<file path="config.mk">
export PLATFORM = asap7
export DESIGN_NAME = alien_shot_scheduler
export DESIGN_NICKNAME = d
export VERILOG_FILES = /design/src/rtl/game_pkg.sv /design/src/rtl/column_armed_select.sv /design/src/rtl/alien_shot_scheduler.sv
export SDC_FILE = /design/constraint.sdc
export NUM_CORES = 1
export LEC_CHECK = 0
export ABC_AREA = 1
export BUFFER_PORTS_ARGS = -buffer_cell BUFx2_ASAP7_75t_R
export CAP_MARGIN = 10
export CORE_ASPECT_RATIO = 2
export CORE_MARGIN = 1.5
export CORE_UTILIZATION = 45
export CORNER = TC
export DETAILED_ROUTE_END_ITERATION = 10
export PLACE_DENSITY = 0.72
export RECOVER_POWER = 25
export SKIP_LAST_GASP = 1
export SLEW_MARGIN = 20
export SYNTH_ARGS = -nofsm -noshare
export SYNTH_HDL_FRONTEND = slang
export SYNTH_SLANG_ARGS = --single-unit
</file>
<file path="constraint.sdc">
# times in ps, capacitances in fF
create_clock -name clk -period 564 [get_ports clk]
set_clock_uncertainty 10 [all_clocks]
set_input_delay 56.4 -clock clk [delete_from_list [all_inputs] [get_ports clk]]
set_output_delay 56.4 -clock clk [all_outputs]
set_load 0.5 [all_outputs]
</file>
<file path="src/rtl/game_pkg.sv">
// Shared definitions for the alien shot scheduler slice.
//   shot_state_e : scheduler FSM states
//   LFSR_TAPS    : feedback mask of the 16-bit Fibonacci LFSR (taps 16,14,13,11)
//   idx_w()      : index width helper, never narrower than one bit
//   lfsr_next()  : one right-shift step of the LFSR
package game_pkg;

    typedef enum logic [1:0] {
        IDLE    = 2'd0,
        SCAN    = 2'd1,
        REQUEST = 2'd2
    } shot_state_e;

    // Taps 16,14,13,11 map to bits 0,2,3,5 of a right-shifting register.
    localparam logic [15:0] LFSR_TAPS = 16'h002D;

    function automatic int unsigned idx_w(input int unsigned n);
        return (n > 1) ? $clog2(n) : 1;
    endfunction

    function automatic logic [15:0] lfsr_next(input logic [15:0] s);
        return {^(s & LFSR_TAPS), s[15:1]};
    endfunction

endpackage

</file>
<file path="src/rtl/column_armed_select.sv">
// Combinational column probe for the alien formation.
//   armed_matrix : [row][col] packed armed bits (bit = row*NUM_COLUMNS + col)
//   col          : column under examination
//   hit_c        : any alien armed in that column
//   row_c        : highest-index (bottom-most) armed row, 0 when no hit
module column_armed_select
    import game_pkg::*;
#(
    parameter int unsigned NUM_ROWS    = 2,
    parameter int unsigned NUM_COLUMNS = 4
) (
    input  logic [NUM_ROWS*NUM_COLUMNS-1:0] armed_matrix,
    input  logic [idx_w(NUM_COLUMNS)-1:0]   col,
    output logic                            hit_c,
    output logic [idx_w(NUM_ROWS)-1:0]      row_c
);

    localparam int unsigned ROW_W = idx_w(NUM_ROWS);
    localparam int unsigned COL_W = idx_w(NUM_COLUMNS);

    // Ascending row scan so the last match (bottom-most row) wins.
    always_comb begin
        hit_c = 1'b0;
        row_c = '0;
        for (int r = 0; r < NUM_ROWS; r++) begin
            for (int c = 0; c < NUM_COLUMNS; c++) begin
                if ((COL_W'(c) == col) && armed_matrix[r*NUM_COLUMNS + c]) begin
                    hit_c = 1'b1;
                    row_c = ROW_W'(r);
                end
            end
        end
    end

endmodule

</file>
<file path="src/rtl/alien_shot_scheduler.sv">
// Decides which alien fires next and issues one (row, col) request per shot.
// Cooldown paced by frame_tick, column scan from a start column, valid/ready
// handoff to the bullet engine.
// Build option: ALIEN_SHOT_LFSR_EN selects an LFSR-derived start column;
// otherwise a round-robin pointer that follows the last accepted column.
// Ports:
//   clk, rst_n     : clock, async active-low reset
//   enable         : 0 holds the scheduler idle with the cooldown frozen
//   frame_tick     : one-cycle pulse per video frame
//   armed_matrix   : [row][col] packed, 1 = alien may fire
//   fire_valid/ready, fire_row, fire_col : fire request handshake
//   no_shooter     : one-cycle pulse when a full scan finds nobody armed
module alien_shot_scheduler
    import game_pkg::*;
#(
    parameter int unsigned NUM_ROWS        = 2,
    parameter int unsigned NUM_COLUMNS     = 4,
    parameter int unsigned COOLDOWN_FRAMES = 30,
    parameter logic [15:0] LFSR_SEED       = 16'hACE1
) (
    input  logic                            clk,
    input  logic                            rst_n,
    input  logic                            enable,
    input  logic                            frame_tick,
    input  logic [NUM_ROWS*NUM_COLUMNS-1:0] armed_matrix,
    output logic                            fire_valid,
    input  logic                            fire_ready,
    output logic [idx_w(NUM_ROWS)-1:0]      fire_row,
    output logic [idx_w(NUM_COLUMNS)-1:0]   fire_col,
    output logic                            no_shooter
);

    localparam int unsigned ROW_W = idx_w(NUM_ROWS);
    localparam int unsigned COL_W = idx_w(NUM_COLUMNS);
    localparam int unsigned CNT_W = $clog2(COOLDOWN_FRAMES + 1);
    localparam logic [CNT_W-1:0] COOL_INIT = CNT_W'(COOLDOWN_FRAMES);
    localparam logic [COL_W-1:0] LAST_COL  = COL_W'(NUM_COLUMNS - 1);

    // Elaboration-time parameter sanity.
    if (COOLDOWN_FRAMES < 1) begin : g_bad_cooldown
        $error("alien_shot_scheduler: COOLDOWN_FRAMES must be >= 1");
    end
    if (LFSR_SEED == 16'h0000) begin : g_bad_seed
        $error("alien_shot_scheduler: LFSR_SEED must be nonzero");
    end

    shot_state_e      state;
    logic [CNT_W-1:0] cooldown;
    logic [COL_W-1:0] scan_col;
    logic [COL_W-1:0] scan_cnt;
    logic             hit_c;
    logic [ROW_W-1:0] sel_row_c;
    logic [COL_W-1:0] start_col_c;

    // Modulo-NUM_COLUMNS increment, valid for non-power-of-two widths.
    function automatic logic [COL_W-1:0] next_col(input logic [COL_W-1:0] c);
        return (c == LAST_COL) ? '0 : c + COL_W'(1);
    endfunction

    column_armed_select #(
        .NUM_ROWS    (NUM_ROWS),
        .NUM_COLUMNS (NUM_COLUMNS)
    ) u_sel (
        .armed_matrix (armed_matrix),
        .col          (scan_col),
        .hit_c        (hit_c),
        .row_c        (sel_row_c)
    );

`ifdef ALIEN_SHOT_LFSR_EN
    logic [15:0] lfsr;

    // Free-running LFSR; start column is its current value mod NUM_COLUMNS.
    always_ff @(posedge clk or negedge rst_n) begin
        if (!rst_n) lfsr <= LFSR_SEED;
        else        lfsr <= lfsr_next(lfsr);
    end

    assign start_col_c = COL_W'(lfsr % 16'(NUM_COLUMNS));
`else
    logic [COL_W-1:0] ptr;

    assign start_col_c = ptr;
`endif

    // Scheduler FSM with registered request/pulse outputs.
    always_ff @(posedge clk or negedge rst_n) begin
        if (!rst_n) begin
            state      <= IDLE;
            cooldown   <= COOL_INIT;
            scan_col   <= '0;
            scan_cnt   <= '0;
            fire_valid <= 1'b0;
            fire_row   <= '0;
            fire_col   <= '0;
            no_shooter <= 1'b0;
`ifndef ALIEN_SHOT_LFSR_EN
            ptr        <= '0;
`endif
        end else begin
            no_shooter <= 1'b0;
            case (state)
                IDLE: begin
                    if (enable && frame_tick) begin
                        // Saturate at zero; the 1->0 step launches the scan.
                        if (cooldown <= CNT_W'(1)) begin
                            cooldown <= '0;
                            scan_col <= start_col_c;
                            scan_cnt <= '0;
                            state    <= SCAN;
                        end else begin
                            cooldown <= cooldown - CNT_W'(1);
                        end
                    end
                end
                SCAN: begin
                    if (!enable) begin
                        cooldown <= COOL_INIT;
                        state    <= IDLE;
                    end else if (hit_c) begin
                        fire_valid <= 1'b1;
                        fire_row   <= sel_row_c;
                        fire_col   <= scan_col;
                        state      <= REQUEST;
                    end else if (scan_cnt == LAST_COL) begin
                        no_shooter <= 1'b1;
                        cooldown   <= COOL_INIT;
                        state      <= IDLE;
                    end else begin
                        scan_col <= next_col(scan_col);
                        scan_cnt <= scan_cnt + COL_W'(1);
                    end
                end
                REQUEST: begin
                    // Request is never retracted; only acceptance ends it.
                    if (fire_ready) begin
                        fire_valid <= 1'b0;
                        cooldown   <= COOL_INIT;
                        state      <= IDLE;
`ifndef ALIEN_SHOT_LFSR_EN
                        ptr        <= next_col(fire_col);
`endif
                    end
                end
                default: state <= IDLE;
            endcase
        end
    end

endmodule

</file>
# Word-level counts from Yosys, hierarchy flattened
# Index checks and enable logic that the tools add are counted.
[word_totals] register_bits=18 elab_cells=100
[classes] add_sub_neg=4 n_lt_le_gt_ge=1 eq_ne=18 mux=48 n_reduce_logical=20
[ops] operator="2-to-1 mux 2 bit" n=18
[ops] operator="2-to-1 mux 5 bit" n=6
[ops] operator="2-to-1 mux 1 bit" n=19
[ops] operator="one-hot mux 5 bit (3 select lines)" n=1
[ops] operator="inequality test 2 bit, second input constant" n=7
[ops] operator="logical AND 1 bit" n=9
[ops] operator="equality test 2 bit, second input constant" n=4
[ops] operator="one-hot mux 2 bit (2 select lines)" n=2
[ops] operator="AND reduction 4 bit" n=2
[ops] operator="adder 2 x 1 -> 2 bit, second input constant" n=3
[ops] operator="inequality test 3 bit, second input constant" n=2
[ops] operator="one-hot mux 2 bit (3 select lines)" n=1
[ops] operator="AND reduction 6 bit" n=1
[ops] operator="less-or-equal comparator 5 x 1 -> 1 bit, second input constant" n=1
[ops] operator="AND reduction 5 bit" n=1
[ops] operator="subtractor 5 x 1 -> 5 bit, second input constant" n=1
[ops] operator="equality test 2 bit, first input constant" n=2
[ops] operator="logical NOT 2 bit" n=2
[ops] operator="inequality test 4 bit, second input constant" n=1
[ops] operator="nonzero test 2 bit" n=2
[ops] operator="AND reduction 3 bit" n=1
[ops] operator="nonzero test 3 bit" n=1
[ops] operator="equality test 1 x 2 -> 1 bit, first input constant" n=1
[ops] operator="equality test 2 x 1 -> 1 bit, second input constant" n=1
[ops] operator="other kinds (2)" n=2

# Logic depth before layout (Yosys ltp)
# Gate-level depths: netlist of the first run.
[depth] depth_word=13 mapped_depth=9 depth_no_buf=8

# Modules after synthesis
# A second synthesis of the first run with hierarchy kept.
[unflattened] cells_unflattened=151 hier_area_um2=20.660
[modules_own_cells] module="alien_shot_scheduler" instances=1 cells_each=130 area_per_inst_um2=17.875 seq_area_each_um2=6.823
[modules_own_cells] module="column_armed_select" instances=1 cells_each=21 area_per_inst_um2=2.785 seq_area_each_um2=0.000

# Worst setup path after synthesis of the first run
# Ideal clock, no wire load.
[synth_timing] kind="reg2reg" start="register scan_col[0]" end="register cooldown[0]" t_arrival_ps=244.9 required_time_ps=532.1 path_slack_ps=287.2 stages_incl_launch_ff=9 path_buffers=1 synth_period_minus_slack_ps=276.8 path_cell_list="DFFASRHQNx1 -> BUFx6f -> NAND3x1 -> INVx1 -> NOR2x1 -> NAND2x1 -> OAI21x1 -> AOI21x1 -> NOR2x2"
[synth_via] elab_chain_len=12 word_cells_on_any_way=22 classes_between="eq/ne: 4; mux: 8; reduce/logical: 10"
[synth_rtl] item="start: declaration" line_no="alien_shot_scheduler.sv:49" rtl="logic [COL_W-1:0] scan_col;"
[synth_rtl] item="start signal: assignment" line_no="alien_shot_scheduler.sv:108" rtl="scan_col <= start_col_c;"
[synth_rtl] item="start signal: assignment" line_no="alien_shot_scheduler.sv:130" rtl="scan_col <= next_col(scan_col);"
[synth_rtl] item="logical NOT 2 bit" line_no="column_armed_select.sv:27" rtl="if ((COL_W'(c) == col) && armed_matrix[r*NUM_COLUMNS + c]) begin"
[synth_rtl] item="logical AND 1 bit" line_no="column_armed_select.sv:27"
[synth_rtl] item="2-to-1 mux 1 bit (7 in a row)" line_no="column_armed_select.sv:27"
[synth_rtl] item="2-to-1 mux 1 bit (*)" line_no="column_armed_select.sv:27"
[synth_rtl] item="inequality test 3 bit (no source line) (*)"
[synth_rtl] item="AND reduction 5 bit (no source line) (*)"
[synth_rtl] item="end signal: assignment" line_no="alien_shot_scheduler.sv:112" rtl="cooldown <= cooldown - CNT_W'(1);"
[synth_rtl] item="end: declaration" line_no="alien_shot_scheduler.sv:48" rtl="logic [CNT_W-1:0] cooldown;"
# Every way passes the cells marked *; elsewhere a longest branch is shown, timed or not.
# A chain may end at the register's enable or synchronous reset.

# Worst setup path after layout of the first run
[layout_timing] start="register scan_col[0]" end="register cooldown[2]"
# Same word-level chain as after synthesis.

==> results of run 1 <==
[where the power goes]
| part | leakage (nW) | internal (mW) | switching (mW) |
|---|---|---|---|
| Clock | 0.205 | 0.00556 | 0.0112 |
| Sequential | 3.18 | 0.0596 | 0.0278 |
| Combinational | 12.2 | 0.0649 | 0.102 |
[critical path, stage by stage, from the launching register on]
cell and delay (ps):
DFFASRHQNx1 119, INVx2 47, NAND3x1 16, NAND2x1 17, NOR2x1 20, AOI21x1 64
NOR3x1 39, NOR2x2 13
[stage by stage]
stage                     total power [mW]  std cells  worst slack (ps)  cell area (sq um)
after floorplan                     0.2398        180             287.2              22.28
after global placement              0.2562        264             199.6              25.15
after detailed placement            0.2568        264             196.5              25.15
after CTS                           0.2729        267             196.4              25.37
after global routing                0.2839        267             181.0              25.37
final                               0.2709        267             197.4              25.37
[area by class of cell]
class	count	share of cell area
sequential	18	0.2690
multi-input combinational	111	0.5017
tie	18	0.03103
timing repair buffer	17	0.04885
clock buffer	3	0.008621
inverter	30	0.06034
tap	70	0.08046
[worst paths after layout]
kind	to	startpoint	cells after the start	slack [ps]
setup / recovery	cooldown[2]$_DFFE_PN1P_	scan_col[0]$_DFFE_PN0P_	7	197
hold / removal	state[1]$_DFFE_PN0P_	fire_ready	2	6
setup reg to reg	cooldown[2]$_DFFE_PN1P_	scan_col[0]$_DFFE_PN0P_	7	197
hold reg to reg	fire_row$_DFFE_PN0P_	fire_row$_DFFE_PN0P_	1	47
max in group asynchronous	cooldown[4]$_DFFE_PN1P_	rst_n	1	488
min in group asynchronous	fire_col[1]$_DFFE_PN0P_	rst_n	1	7
[cell usage in the layout, fill, tap and decap left out]
master,count
INVx1,25
BUFx2,20
DFFASRHQNx1,18
TIEHIx1,18
OAI21x1,17
NOR2x1,16
NAND2x1,16
AOI21x1,13
NOR3x1,12
NOR2x2,8
AND2x2,7
NAND3x1,6
AND3x1,3
AO21x1,3
OR3x1,3
XOR2x2,3
INVx4,2
NAND2x2,2
INVx5,2
INVx2,1
AND4x1,1
AND3x2,1
[cells by family (layout without fill, tap and decap cells)]
group	after synthesis	after routing	share of synthesized area
buf+inv	33	50	0.09005
flops	18	18	0.3169
simple gates	75	75	0.3940
other cells	1	18	0.002031
xor+xnor	3	3	0.02234
compound gates	33	33	0.1747
[synthesized netlist by cell type]
cell type / number / area, sq um
INVx1: 25 / 1.094
DFFASRHQNx1: 18 / 6.823
OAI21x1: 17 / 1.983
NAND2x1: 16 / 1.400
NOR2x1: 16 / 1.400
AOI21x1: 13 / 1.516
NOR3x1: 12 / 1.925
NOR2x2: 8 / 1.166
AND2x2: 7 / 0.6124
NAND3x1: 6 / 0.9623
AND3x1: 3 / 0.2624
AO21x1: 3 / 0.2624
OR3x1: 3 / 0.2624
XOR2x2: 3 / 0.4811
BUFx6f: 2 / 0.2916
INVx4: 2 / 0.1750
INVx5: 2 / 0.2041
NAND2x2: 2 / 0.2916
AND3x2: 1 / 0.1021
AND4x1: 1 / 0.1021
BUFx4f: 1 / 0.1166
INVx2: 1 / 0.05832
TIEHIx1: 1 / 0.04374
[layer usage]
layer	global-route usage	part of all wire
M7	0	0
M6	0	0
M5	0.01605	0.032
M4	0.009721	0.051
M3	0.1160	0.58
M2	0.09133	0.33
[registers in the layout, indices dropped and copies added, names as in the netlist]
register and count:
cooldown 5, fire_col 2, ptr 2, scan_cnt 2, scan_col 2, state 2
fire_row 1, fire_valid 1, no_shooter 1
==> summary.txt, run 1 <==
STA
  • Number of setup violations in the final report: 0
  • Period utilisation layout: 0.6501
  • Post-route minimum period: 366.6 ps
  • Slew Viols, Final: 0
  • Fmax: 2727 MHz
  • Sum Neg Setup Slack: 0 ps
  • Final hold vios: 0
  • Slew HR: 0.5582
  • Final hold slack: 5.724 ps
  • Worst Tran Pin Value: 141.4 ps
  • Unrepaired setup endpoints after global routing: false

Floorplanning
  • Die height: 12.78 microns
  • Initial Utilization: 0.4689
  • Die Wd: 7.891 microns
  • Ports: 18
  • Core Area: 45.93 sq um
  • Site Rows: 35
  • DIE AREA: 100.9 sq um

Setup path
  • Worst EP arrival: 384 ps
  • WS Path Type: flip-flop to flip-flop
  • CP Capture Type: flip-flop
  • Worst-path fanout max: 12
  • CP startpoint kind: flip-flop
  • Critical Path RT: 582 ps

Synth
  • Cell area after synthesis: 21.54 sq um
  • Synth Warn #: 1
  • Synth unique cells: 23
  • Syn Inst Count: 163
  • Part of the Yosys area used for sequential elements: 0.3169
  • Synth Area per Inst: 0.1321 sq um
  • Synthesized flop and latch total: 18

Drt
  • M4 WL post-DR: 19 microns
  • Wirelength per Cell: 1.390 microns
  • M3 wire len: 216 microns
  • Vias: 1383
  • Initial DRT Pass Iterations: 2
  • Residual DRC: 0
  • Antenna viol nets, final: 0
  • M2 Wirelength: 122 microns
  • Post-Route WL: 371 microns
  • DRT iter0 DRCs: 25
  • Via density per instance: 5.180

Clock tree
  • TritonCTS Buffers: 3
  • Clock Latency Late Sink: 46 ps
  • Clk buf depth: 2
  • Post-CTS Setup Bufs: 0
  • CTS clk-pin slew, worst paths: 31 ps
  • Clock H-tree levels: 1
  • Root buf cell: BUFx2
  • # resized after CTS: 0
  • Hold Buf Count CTS: 0
  • Clock sinks: 18
  • CTS tree: done

Global route
  • Largest net degree at the start of global routing: 19
  • Vias in the first global route: 1379
  • Congestion Overflow GR: 0
  • GRT Util Overall: 0.04896
  • First-pass GRT wire length: 628 microns

Finish
  • N_diodes: 0
  • Multi-input logic area: 12.73 sq um
  • Final #Nets: 212
  • # fillers: 271
  • Total area of sequential cells: 6.823 sq um
  • Area Overhead vs Synth: 17.80%
  • Fin util: 0.5524
  • Share of layout cells above drive strength 1: 0.2335

Placed design
  • PortBufs: 17
  • RePlAce Congestion: 0.5061
  • DP HPWL: 314.7 microns

Outcome
  • Status: finished, final reports clean

Pwr
  • Worst VDD drop: 3.383 mV
  • Static leakage: 15.56 nW
  • P per Cell Area: 10680 nW/um^2

Worst hold path
  • Worst Hold Class: input port to flip-flop

Flow run
  • Max-cap violations: 0
Power figures use the tool's default switching activity.
==> run 2: changes to the inputs <==
==> constraint.sdc (replaced) <==
# times in ps, capacitances in fF
create_clock -name clk -period 383 [get_ports clk]
set_clock_uncertainty 10 [all_clocks]
set_input_delay 38.3 -clock clk [delete_from_list [all_inputs] [get_ports clk]]
set_output_delay 38.3 -clock clk [all_outputs]
set_load 0.5 [all_outputs]
==> run 2 against run 1 <==
- core utilization rose by 1.3 points
- register-to-register slack got worse by 160 ps
- first-iteration DRC count fell by 52%
- fmax rose by 6.9%
- worst setup slack got worse by 160 ps
- sequential power rose by 39%
- critical path depth did not move
- hold slack got worse by 3.9 ps
- combinational power rose by 56%
- clock power rose by 100%
- sequential share of layout area fell by 0.60 points
- total power rose by 54%
- critical path type unchanged
==> summary.txt, run 2 (synthesis results as in run 1) <==
Finish
  • Fin area: 25.95 sq um
  • Fin util: 0.5651
  • Max FFs per register: 5
  • Area Overhead vs Synth: 20.51%
  • Final #Nets: 217
  • N_diodes: 0
  • Commonest non-fill, non-tap cells in the layout: INVx1 (25), BUFx2 (22), DFFASRHQNx1 (18), TIEHIx1 (18), OAI21x1 (17)
  • Leading cell type in the layout, fill and taps excluded: INVx1
  • Reg with most FFs: cooldown
  • Final cell count without fillers: 273
  • # fillers: 278
  • Share of layout cells above drive strength 1: 0.2562

Global route
  • GRT Util Overall: 0.05020
  • First-pass GRT wire length: 654 microns
  • Vias in the first global route: 1454
  • Largest net degree at the start of global routing: 19
  • Congestion Overflow GR: 0

Setup path
  • Worst-path fanout max: 11
  • Reg2reg start: scan_col[1]$_DFFE_PN0P_
  • Slowest cell on crit path: DFFASRHQNx1
  • CP Capture Type: flip-flop
  • WS Path Type: flip-flop to flip-flop
  • Max stage delay on crit path: 100 ps
  • CP startpoint kind: flip-flop
  • Worst EP arrival: 361 ps
  • Worst R2R Setup Slack: 40 ps
  • Crit path from: scan_col[1]$_DFFE_PN0P_
  • Cells along the critical path: BUFx3 -> NAND3x1 -> NAND2x1 -> NOR2x1 -> AOI21x1 -> NOR3x1 -> NOR2x2
  • Critical Path RT: 401 ps

STA
  • Final hold vios: 0
  • Final setup margin: 39.87 ps
  • Worst Tran Pin Value: 135.5 ps
  • Fmax: 2914 MHz
  • Unrepaired setup endpoints after global routing: false
  • Final hold slack: 1.804 ps
  • Slew HR: 0.5767
  • Period utilisation layout: 0.8959
  • Slew Viols, Final: 0
  • Number of setup violations in the final report: 0
  • Post-route minimum period: 343.1 ps
  • Sum Neg Setup Slack: 0 ps

Clock tree
  • CTS tree: done
  • Root buf cell: BUFx2
  • Clock Latency Late Sink: 45 ps
  • CTS clk-pin slew, worst paths: 33 ps
  • Clk buf depth: 2
  • Post-CTS Setup Bufs: 0
  • Clock sinks: 18
  • TritonCTS Buffers: 3
  • Clock H-tree levels: 1

Pwr
  • Reg power frac: 0.292
  • Static leakage: 16.25 nW
  • Net Switching: 0.2115 mW
  • Power consumption: 0.4169 mW
  • Comb power frac: 0.626
  • Clock share of power: 0.082
  • Internal: 0.2054 mW
  • Switch share: 0.5074
  • P per Cell Area: 16060 nW/um^2
  • Worst VDD drop: 4.837 mV

Drt
  • Via density per instance: 5.212
  • Initial DRT Pass Iterations: 2
  • Post-Route WL: 383 microns
  • Vias: 1423
  • Antenna viol nets, final: 0
  • Wirelength per Cell: 1.403 microns
  • DRT iter0 DRCs: 12
  • Residual DRC: 0

Floorplanning
  • Core Area: 45.93 sq um
  • Initial Utilization: 0.4689
  • Site Rows: 35
  • Die height: 12.78 microns
  • Ports: 18
  • Die Wd: 7.891 microns
  • DIE AREA: 100.9 sq um

Placed design
  • DP HPWL: 329.9 microns
  • PortBufs: 17
  • Area after DPL: 25.41 sq um
  • Dpl cells: 267
  • Pre-CTS setup slack: 42.65 ps
  • RePlAce Congestion: 0.5115

Worst hold path
  • Worst Hold Class: input port to async pin

Flow run
  • Max-cap violations: 0

Outcome
  • Status: finished, final reports clean
==> run 2: changes by cell type in the layout (fill, tap and decap cells not counted) <==
cell,before,now
BUFx2,20,22
BUFx3,0,3
BUFx8,0,1
==> run 2: area by class of cell <==
cell class                 count  area, sq um  share of cell area
tie                           18       0.7873             0.03034
clock buffer                   4       0.3937             0.01517
inverter                      30        1.531             0.05899
multi-input combinational    111        12.73              0.4904
sequential                    18        6.823              0.2629
tap                           70        2.041             0.07865
timing repair buffer          22        1.648             0.06348
==> run 2: final timing paths <==
check | endpoint | depth (start not counted)
worst min-delay path | cooldown[0]$_DFFE_PN0P_ | 2
min in group clk | no_shooter$_DFF_PN0_ | 2
worst max register to register | cooldown[1]$_DFFE_PN1P_ | 7
worst min register to register | fire_row$_DFFE_PN0P_ | 1
worst max-delay path | cooldown[1]$_DFFE_PN1P_ | 7
max in group asynchronous | cooldown[3]$_DFFE_PN1P_ | 2
==> run 2: critical path: cells and delay by family (launching register included) <==
kind / cells / cell delay [ps]
AND/OR/NAND/NOR: 5 / 105
flip-flops: 1 / 100
AO/OA/AOI/OAI: 1 / 67
buffers and inverters: 1 / 41
==> run 2: power groups by stage <==
stage / sequential [mW] / clock [mW] / combinational, mW
after floorplan: 0.114 / 0 / 0.240
after global placement: 0.124 / 0 / 0.261
after detailed placement: 0.124 / 0 / 0.262
after CTS: 0.122 / 0.0344 / 0.263
after global routing: 0.124 / 0.0358 / 0.275
final: 0.122 / 0.0343 / 0.261
==> run 2: layer usage <==
layer  part of all wire  vias up  track usage  wire (microns)
M2                 0.31      797      0.09174             118
M5                0.016        0      0.01124               6
M6                    0        0            0               0
M7                    0        -            0               0
M3                 0.62       39       0.1238             236
M4                0.057       11      0.01057              22
M1                    -      576            -               -
==> run 2: what timing repair did <==
item / 4_1_cts / 5_1_grt
hold endpoints to repair: 15 / 0
hold buffers: 2 / 0
resized for setup: 0 / 0
==> run 3: changes to the inputs <==
--- a/config.mk
+++ b/config.mk
@@ -5,7 +5,7 @@
 export SDC_FILE = /design/constraint.sdc
 export NUM_CORES = 1
 export LEC_CHECK = 0
-export ABC_AREA = 1
+export ABC_AREA = 0
 export BUFFER_PORTS_ARGS = -buffer_cell BUFx2_ASAP7_75t_R
 export CAP_MARGIN = 10
 export CORE_ASPECT_RATIO = 2
==> run 3 against run 2 <==
- worst setup slack gained 36 ps
- combinational power decreased by 47%
- sequential cell count is the same
- sequential power shrank 9%
- total power shrank 34%
- register-to-register slack gained 36 ps
- synthesized cell count shrank 25%
- synthesized area decreased by 18%
- critical endpoint is now cooldown[0]$_DFFE_PN0P_
- highest routed layer unchanged
==> summary.txt, run 3 <==
Synth
  • Largest area contributor in the netlist: DFFASRHQNx1
  • Top_reg_cell synth: DFFASRHQNx1
  • Cell area after synthesis: 17.58 sq um
  • Async set-reset flop share out of synthesis: 1.000
  • Synth Warn #: 1
  • Synth Area per Inst: 0.1441 sq um
  • Part of the Yosys area used for sequential elements: 0.3881
  • Synthesized flop and latch total: 18
  • Syn Inst Count: 122
  • Top cells by count, synth: DFFASRHQNx1 (18), INVx1 (15), OA21x2 (12), AND2x2 (9), NAND2x1 (7)
  • Top cell type's share of synthesized area: 0.3881
  • Most frequent cell after synthesis: DFFASRHQNx1
  • Synth unique cells: 30
  • Ranking of synthesized cells by area: DFFASRHQNx1 (39%), OA21x2 (7.0%), AO211x2 (5.3%)

Setup path
  • Critical Path RT: 401 ps
  • R2R depth: 5
  • Reg2reg start: scan_col[0]$_DFFE_PN0P_
  • CP startpoint kind: flip-flop
  • CP Capture Type: flip-flop
  • Bufs and invs on worst path: 1
  • Worst EP arrival: 325 ps
  • Cells along the critical path: INVx4 -> AO211x2 -> AOI221x1 -> OAI21x1 -> AO21x2
  • Slowest cell on crit path: DFFASRHQNx1
  • Max stage delay on crit path: 91 ps
  • Worst R2R Setup Slack: 76 ps
  • Worst-path fanout max: 12
  • Worst r2r dst: cooldown[0]$_DFFE_PN0P_
  • WS Path Type: flip-flop to flip-flop
  • CP delay by family, top: compound AO/OA/AOI/OAI gates

Drt
  • Antenna viol nets, final: 0
  • Initial DRT Pass Iterations: 2
  • Via density per instance: 5.905
  • Post-Route WL: 362 microns
  • M3 wire len: 212 microns
  • M4 WL post-DR: 31 microns
  • Vias: 1299
  • DRT iter0 DRCs: 22
  • Residual DRC: 0
  • Wirelength per Cell: 1.645 microns
  • M2 Wirelength: 108 microns

Finish
  • Max FFs per register: 5
  • Reg with most FFs: cooldown
  • N_diodes: 0
  • Share of layout cells above drive strength 1: 0.3910
  • Commonest non-fill, non-tap cells in the layout: BUFx2 (21), DFFASRHQNx1 (18), TIEHIx1 (18)
  • Leading cell type in the layout, fill and taps excluded: BUFx2
  • # fillers: 232
  • Multi-input logic area: 9.273 sq um
  • Area Overhead vs Synth: 20.07%
  • Final #Nets: 171
  • Final cell count without fillers: 220
  • Total area of sequential cells: 6.823 sq um

Placed design
  • RePlAce Congestion: 0.5370
  • PortBufs: 17
  • Pre-CTS setup slack: 83.10 ps
  • DP HPWL: 303.1 microns
  • Dpl cells: 216

Global route
  • GRT Util Overall: 0.05090
  • Largest net degree at the start of global routing: 19
  • Congestion Overflow GR: 0
  • Vias in the first global route: 1230
  • First-pass GRT wire length: 579 microns

STA
  • Slew Viols, Final: 0
  • Slew HR: 0.7291
  • Final hold slack: 3.747 ps
  • Final hold vios: 0
  • Worst Tran Pin Value: 86.68 ps
  • Final setup margin: 75.68 ps
  • Unrepaired setup endpoints after global routing: false
  • Sum Neg Setup Slack: 0 ps
  • Post-route minimum period: 307.3 ps
  • Number of setup violations in the final report: 0
  • Fmax: 3254 MHz
  • Period utilisation layout: 0.8024

Flow run
  • Max-cap violations: 0

Pwr
  • Comb power frac: 0.506
  • Worst VDD drop: 3.199 mV
  • P per Cell Area: 12970 nW/um^2
  • Switch share: 0.4114
  • Net Switching: 0.1127 mW
  • Power consumption: 0.2739 mW
  • Static leakage: 13.84 nW
  • Internal: 0.1612 mW
  • Clock share of power: 0.087
  • Reg power frac: 0.407

Floorplanning
  • Core Area: 37.79 sq um
  • Ports: 18
  • DIE AREA: 87.85 sq um
  • Die Wd: 7.420 microns
  • Site Rows: 32
  • Die height: 11.84 microns
  • Initial Utilization: 0.4653

Clock tree
  • CTS tree: done
  • Post-CTS Setup Bufs: 0
  • TritonCTS Buffers: 3
  • Clock H-tree levels: 1
  • Root buf cell: BUFx2
  • Clock sinks: 18
  • Clock Latency Late Sink: 44 ps
  • Clk buf depth: 2
  • CTS clk-pin slew, worst paths: 29 ps
  • # resized after CTS: 0

Worst hold path
  • Worst Hold Class: input port to async pin

Outcome
  • Status: finished, final reports clean
[run 3: cell types whose count changed in the layout (fill, tap and decap cells not counted), moves of 4 or more]
cell	before	now
OAI22x1	0	5
OA21x2	0	12
NOR3x1	12	0
NAND2x1	16	7
AO211x2	0	4
NAND3x1	6	0
AND4x1	1	6
INVx1	25	15
AOI21x1	13	4
OA211x2	0	6
NOR2x2	8	0
NOR2x1	16	1
OAI21x1	17	5
[run 3: worst reg2reg max path, stage delays in order (launching register included)]
cell and delay, ps:
DFFASRHQNx1 91, INVx4 34, AO211x2 41, AOI221x1 39, OAI21x1 44, AO21x2 32
[run 3: area by class of cell]
| class | count | area share |
|---|---|---|
| multi-input combinational | 82 | 0.4392 |
| tie | 18 | 0.03729 |
| tap | 64 | 0.08840 |
| clock buffer | 3 | 0.01036 |
| inverter | 16 | 0.03522 |
| sequential | 18 | 0.3232 |
| timing repair buffer | 19 | 0.06630 |
[run 3: routing by layer]
layer	part of all wire	track usage	vias up
M4	0.086	0.01508	9
M5	0.022	0.01635	0
M2	0.30	0.08712	722
M7	0	0	-
M6	0	0	0
M3	0.59	0.1247	79
M1	-	-	489
[run 3: logic make-up after synthesis]
kind of cell	synth area share
buffers and inverters	0.08209
XOR/XNOR	0.01824
AO/OA/AOI/OAI	0.3350
flip-flops	0.3881
other	0.002488
AND/OR/NAND/NOR	0.1741
[run 3: worst max path at each step]
stage | slack [ps] | cells after the start | endpoint | from
finish | 76 | 5 | cooldown[0]$_DFFE_PN0P_ | scan_col[0]$_DFFE_PN0P_
global route | 67 | 5 | cooldown[0]$_DFFE_PN0P_ | scan_col[0]$_DFFE_PN0P_
CTS | 77 | 5 | cooldown[0]$_DFFE_PN0P_ | scan_col[0]$_DFFE_PN0P_
detailed placement | 83 | 5 | cooldown[0]$_DFFE_PN0P_ | scan_col[0]$_DFFE_PN0P_
global placement | 91 | 5 | cooldown[0]$_DFFE_PN0P_ | scan_col[0]$_DFFE_PN0P_
floorplan | 103 | 6 | cooldown[0]$_DFFE_PN0P_ | scan_col[0]$_DFFE_PN0P_
[run 3: what timing repair did]
item,CTS,global route
setup endpoints to repair,0,0
hold buffers,1,0
hold endpoints to repair,14,0
[run 3: metrics by stage]
stage	utilization	area (sq um)
final	0.5586	21.11
after global routing	0.5586	21.11
after global placement	0.5509	20.82
after floorplan	-	18.33
after CTS	0.5586	21.11
after detailed placement	0.5509	20.82
[run 3: power groups by stage]
stage          Combinational [mW]  Clock, mW  Sequential (mW)
2_1_floorplan               0.135          0            0.104
3_3_place_gp                0.136          0            0.112
3_5_place_dp                0.138          0            0.113
4_1_cts                     0.138     0.0244            0.112
5_1_grt                     0.145     0.0256            0.114
6_report                    0.139     0.0239            0.111
